**src/rtl/m_cache_ctrl.sv**
```systemverilog
// m_cache_ctrl: request sequencer for the 4-word write-noallocate data cache.
// Loads look up the cache one cycle after acceptance. Load misses fetch the
// whole line from memory and install it. Stores go through to memory and
// update the cache only when the cache itself reports a hit.
module m_cache_ctrl #(
  parameter int unsigned ADDR_WIDTH = 32,
  parameter int unsigned CNT_WIDTH  = 32
) (
  input  logic                  i_clk,
  input  logic                  i_rst,
  input  logic                  i_req,
  input  logic                  i_we,
  input  logic [ADDR_WIDTH-1:0] i_addr,
  input  logic [31:0]           i_wdata,
  output logic                  o_ready,
  output logic                  o_done,
  output logic [31:0]           o_rdata,
  output logic [ADDR_WIDTH-1:0] o_c_addr,
  output logic                  o_c_we,
  output logic [31:0]           o_c_wdata,
  input  logic [127:0]          i_c_rdata,
  input  logic                  i_c_rhit,
  output logic                  o_c_ie,
  output logic [ADDR_WIDTH-1:0] o_c_iaddr,
  output logic [127:0]          o_c_idata,
  output logic                  o_m_req,
  output logic                  o_m_we,
  output logic [ADDR_WIDTH-1:0] o_m_addr,
  output logic [31:0]           o_m_wdata,
  input  logic                  i_m_ack,
  input  logic [127:0]          i_m_rdata,
  output logic [CNT_WIDTH-1:0]  o_hits,
  output logic [CNT_WIDTH-1:0]  o_misses
);

  typedef enum logic [2:0] {
    IDLE    = 3'd0,
    LOOKUP  = 3'd1,
    FETCH   = 3'd2,
    INSTALL = 3'd3,
    WRITE   = 3'd4
  } state_t;

  state_t                  state_q, state_d;
  logic [ADDR_WIDTH-1:0]   addr_q, addr_d;
  logic                    we_q, we_d;
  logic [31:0]             wdata_q, wdata_d;
  logic [127:0]            line_q, line_d;
  logic [CNT_WIDTH-1:0]    hits_q, hits_d;
  logic [CNT_WIDTH-1:0]    misses_q, misses_d;

  logic [ADDR_WIDTH-1:0]   line_addr;
  logic                    accept;

  assign line_addr = {addr_q[ADDR_WIDTH-1:4], 4'b0000};
  assign accept    = (state_q == IDLE) && i_req && !i_rst;

  // State and request registers; async reset drops any in-flight request
  always_ff @(posedge i_clk or posedge i_rst) begin
    if (i_rst) begin
      state_q  <= IDLE;
      addr_q   <= '0;
      we_q     <= 1'b0;
      wdata_q  <= '0;
      line_q   <= '0;
      hits_q   <= '0;
      misses_q <= '0;
    end else begin
      state_q  <= state_d;
      addr_q   <= addr_d;
      we_q     <= we_d;
      wdata_q  <= wdata_d;
      line_q   <= line_d;
      hits_q   <= hits_d;
      misses_q <= misses_d;
    end
  end

  // Next-state, register updates and all port outputs
  always_comb begin
    state_d   = state_q;
    addr_d    = addr_q;
    we_d      = we_q;
    wdata_d   = wdata_q;
    line_d    = line_q;
    hits_d    = hits_q;
    misses_d  = misses_q;

    o_ready   = (state_q == IDLE);
    o_done    = 1'b0;
    o_rdata   = '0;
    o_c_addr  = addr_q;
    o_c_we    = 1'b0;
    o_c_wdata = wdata_q;
    o_c_ie    = 1'b0;
    o_c_iaddr = line_addr;
    o_c_idata = line_q;
    o_m_req   = 1'b0;
    o_m_we    = we_q;
    o_m_addr  = we_q ? addr_q : line_addr;
    o_m_wdata = wdata_q;

    unique case (state_q)
      IDLE: begin
        // Present the core address directly so the cache read starts now
        o_c_addr  = i_addr;
        o_c_wdata = i_wdata;
        if (accept) begin
          addr_d  = i_addr;
          we_d    = i_we;
          wdata_d = i_wdata;
          if (i_we) begin
            o_c_we  = 1'b1;
            state_d = WRITE;
          end else begin
            state_d = LOOKUP;
          end
        end
      end
      LOOKUP: begin
        if (i_c_rhit) begin
          o_done  = 1'b1;
          o_rdata = i_c_rdata[{addr_q[3:2], 5'b00000} +: 32];
          hits_d  = hits_q + CNT_WIDTH'(1);
          state_d = IDLE;
        end else begin
          misses_d = misses_q + CNT_WIDTH'(1);
          state_d  = FETCH;
        end
      end
      FETCH: begin
        o_m_req  = 1'b1;
        o_m_we   = 1'b0;
        o_m_addr = line_addr;
        if (i_m_ack) begin
          line_d  = i_m_rdata;
          state_d = INSTALL;
        end
      end
      INSTALL: begin
        o_c_ie  = 1'b1;
        o_done  = 1'b1;
        o_rdata = line_q[{addr_q[3:2], 5'b00000} +: 32];
        state_d = IDLE;
      end
      WRITE: begin
        o_m_req  = 1'b1;
        o_m_we   = 1'b1;
        o_m_addr = addr_q;
        if (i_m_ack) begin
          o_done  = 1'b1;
          state_d = IDLE;
        end
      end
      default: state_d = IDLE;
    endcase
  end

  assign o_hits   = hits_q;
  assign o_misses = misses_q;

endmodule

```
**config.mk**
```make
export PLATFORM = asap7
export DESIGN_NAME = m_cache_ctrl
export DESIGN_NICKNAME = d
export VERILOG_FILES = /design/src/rtl/m_cache_ctrl.sv
export SDC_FILE = /design/constraint.sdc
export NUM_CORES = 1
export LEC_CHECK = 0
export ABC_CLOCK_PERIOD_IN_PS = 1830
export BUFFER_PORTS_ARGS = -buffer_cell BUFx3_ASAP7_75t_R
export CAP_MARGIN = 30
export CORE_AREA = 1 1 23.5 23.7
export CORNER = TC
export CTS_BUF_LIST = BUFx16f_ASAP7_75t_R
export DETAILED_ROUTE_END_ITERATION = 10
export DIE_AREA = 0 0 24.5 24.7
export PLACE_DENSITY = 0.76
export SLEW_MARGIN = 10
export SYNTH_ARGS = -nofsm -noshare
export SYNTH_HDL_FRONTEND = slang
export SYNTH_SLANG_ARGS = --single-unit
```
**constraint.sdc**
```tcl
# times in ps, capacitances in fF
create_clock -name i_clk -period 1830 [get_ports i_clk]
set_input_delay 183 -clock i_clk [delete_from_list [all_inputs] [get_ports i_clk]]
set_output_delay 183 -clock i_clk [all_outputs]
set_load 0.5 [all_outputs]
```
==> qor.yml <==
die:
  ioPinCount: 716
  die_y_um: 24.7
  die_w_um: 24.5
  start_util: 0.456
  rows: 83
  core_region_area_um2: 503
  dieArea_um2: 605
timing:
  fmax_ghz: 1.20
  period_share: 0.457
  finalHoldViolCount: 0
  fin_skew_ps: 7.33
  fin_crit_ps: 837
  setup_violations: 0
  rsz0062_at_grt: "no"
  drv_slew: 135
  slew_headroom: -0.908
  setup-tns-final_ps: 0
  worst_slew_pin_slew_ps: 610
final_layout:
  antenna_cells: 0
  nets: 2986
  area_delta_synth_final_pct: 33.5
  drive_above_1_share: 0.505
  finalInstanceArea_um2: 306
  fillerInstances: 2661
cts:
  clock_latency_ps: 71
  post-cts-setup-buffers: 0
  cts_sinks: 260
  cts_hold_buffers: 0
  cts_tree: "built"
  clock_path_buffers: 3
  cts_resized: 0
  cts_made_buffers: 16
  htree_levels: 1
  cts-root-buf: "BUFx16f"
  clkTransAtPathRegs_ps: 16
critical_path:
  crit_path_top_delay_cell: "AND2x2"
  start_kind: "flip-flop"
  startpoint: "addr_q[3]"
  end_kind: "output port"
  worstPathCellList: "BUFx3 > BUFx10 > AND2x2 > AO21x1 > OR2x2 > AO32x1 > BUFx3"
  crit_top_cell: "BUFx3"
  r2r_cells: 6
  max_stage_delay_ps: 105
  critPathRequiredTime_ps: 1647
  critPathMaxFanout: 160
  critical_path_class: "reg2out"
  crit_arrival_ps: 654
  r2r_start: "state_q[0]"
logic_synthesis:
  syn_inst: 1815
  ys_seq_area_frac: 0.429
  yosys.area.top_type: "DFFASRHQNx1"
  synth_common_cells: "328 x INVx1, 261 x OA21x2, 260 x DFFASRHQNx1, 200 x NAND2x1, 166 x OR2x2"
  synth_seq_cells: 260
  synth_adder_area_share: 0
  synth_top_area_share: 0.429
  yosysWarnings: 1
  ys.flop_type: "DFFASRHQNx1"
  synth_compound_area_frac: 0.206
  synthSimpleGateAreaFrac: 0.209
  yosysMostFrequentCell: "INVx1"
  async_reset_ff_frac: 1.00
  syn_area_per_cell_um2: 0.126
  synth_area_leaders: "DFFASRHQNx1 43%, OA21x2 12%, NAND2x1 7.6%, OR2x2 6.3%, INVx1 6.2%"
  synth-xor-area-share: 0.0393
  syn_area_um2: 230
  synth_comb_area_leader: "simple AND/OR/NAND/NOR gates"
  ys_types: 26
detailed_routing:
  drtIter0Drc: 445
  antenna_left: 0
  drc: 0
  firstDrtPassIters: 4
  viasPerCell: 6.96
  vias: 19700
  routed_wl_um: 7220
  wire_per_inst_um: 2.55
grt:
  grt_first_pass_wirelength_um: 10500
  grt_max_degree: 161
  grt_usage: 0.139
  grt_pass1_vias: 18300
  grt_overflow: 0
pwr:
  pwr_density_cell_mw_per_mm2: 3550
  irDropWorstVdd_mv: 1.58
  power_leakage_nw: 249
run_status:
  status: "finished with violations"
  violations: "max-slew violations"
placed_design:
  place_hpwl_um: 5630
  placed_area_um2: 298
  portBuffers: 711
  place.gp.congestion: 0.610
min_path:
  whs_path_depth: 1
  hp-start: "o_hits[5]"
  hold_class: "reg2reg"
job:
  maxCapViolations: 0
[per-layer routing]
layer	global-route usage	vias up	wire, um
M7	0	-	0
M6	0	2	0
M5	0.0742	6	705
M4	0.0774	517	1190
M3	0.255	1734	3140
M2	0.285	10400	2190
M1	-	7109	-
[power breakdown]
part,internal [W],leakage [nW],switching (W)
combinational,0.000376,190,0.000263
clock,0.0000663,9.52,0.0000620
sequential,0.000266,48.9,0.0000548
total,0.000708,249,0.000380
[sequential cells by signal, summed over array words and instances (netlist names)]
signal	count
o_c_idata	128
addr_q	32
o_hits	32
o_m_wdata	32
o_misses	32
state_q	3
we_q	1
[layout make-up]
class                           count  area, um2  share of cell area
Multi-Input combinational cell   1057        104               0.340
Sequential cell                   260       98.6               0.322
Timing Repair Buffer              732       66.5               0.217
Inverter                          329       14.5              0.0472
Tie cell                          264       11.5              0.0377
Clock buffer                       17       5.45              0.0178
Tap cell                          166       4.84              0.0158
Clock inverter                     10      0.758             0.00247
[metrics by stage]
stage | std cells | total power, W | setup slack, ps | util | hold WS (ps)
6_report | 2835 | 0.00109 | 993 | 0.609 | 63.9
5_1_grt | 2835 | 0.00112 | 1035 | 0.609 | 66.3
4_1_cts | 2829 | 0.00108 | 1080 | 0.605 | 63.7
3_3_place_gp | 2799 | 0.000946 | 1124 | 0.590 | 61.6
2_1_floorplan | 2077 | 0.000740 | 929 | - | 59.6
3_5_place_dp | 2802 | 0.000953 | 1122 | 0.592 | 64.1
[placed cells by master (no fill, tap or decap), types with 4 or more instances in the layout]
master | netlist | final
BUFx3 | 4 | 720
INVx1 | 328 | 326
OA21x2 | 261 | 261
DFFASRHQNx1 | 260 | 260
TIEHIx1 | 1 | 260
NAND2x1 | 200 | 200
OR2x2 | 166 | 166
AO21x1 | 100 | 100
OA211x2 | 64 | 64
XNOR2x2 | 52 | 52
NOR2x1 | 46 | 46
AND2x2 | 42 | 42
OR4x1 | 34 | 34
OR3x1 | 33 | 33
AO32x1 | 32 | 32
BUFx16f | 0 | 20
OR5x1 | 11 | 11
INVx2 | 1 | 6
OAI21x1 | 5 | 5
INVx4 | 0 | 4
TIELOx1 | 1 | 4
BUFx24 | 0 | 4
[worst paths after layout]
check	endpoint	slack (ps)
setup reg to reg	o_m_wdata[30]	1328
setup / recovery	o_rdata[8]	993
hold reg to reg	o_hits[5]	64
hold / removal	o_hits[5]	64
max in group asynchronous	o_c_idata[104]	1532
min in group asynchronous	we_q	135
[kinds of logic after synthesis]
| family | after synthesis |
|---|---|
| xor+xnor | 56 |
| other cells | 2 |
| compound gates | 464 |
| flops | 260 |
| buf+inv | 496 |
| simple gates | 537 |
[worst max-delay path, delay by kind of cell, from the launching register on]
family                 cells  cell delay [ps]
DFF                        1               61
buffers and inverters      3              150
AOI/OAI and AO/OA          2               57
and+or+nand+nor            2              128
Note: power is estimated with default switching activity, not from simulation.
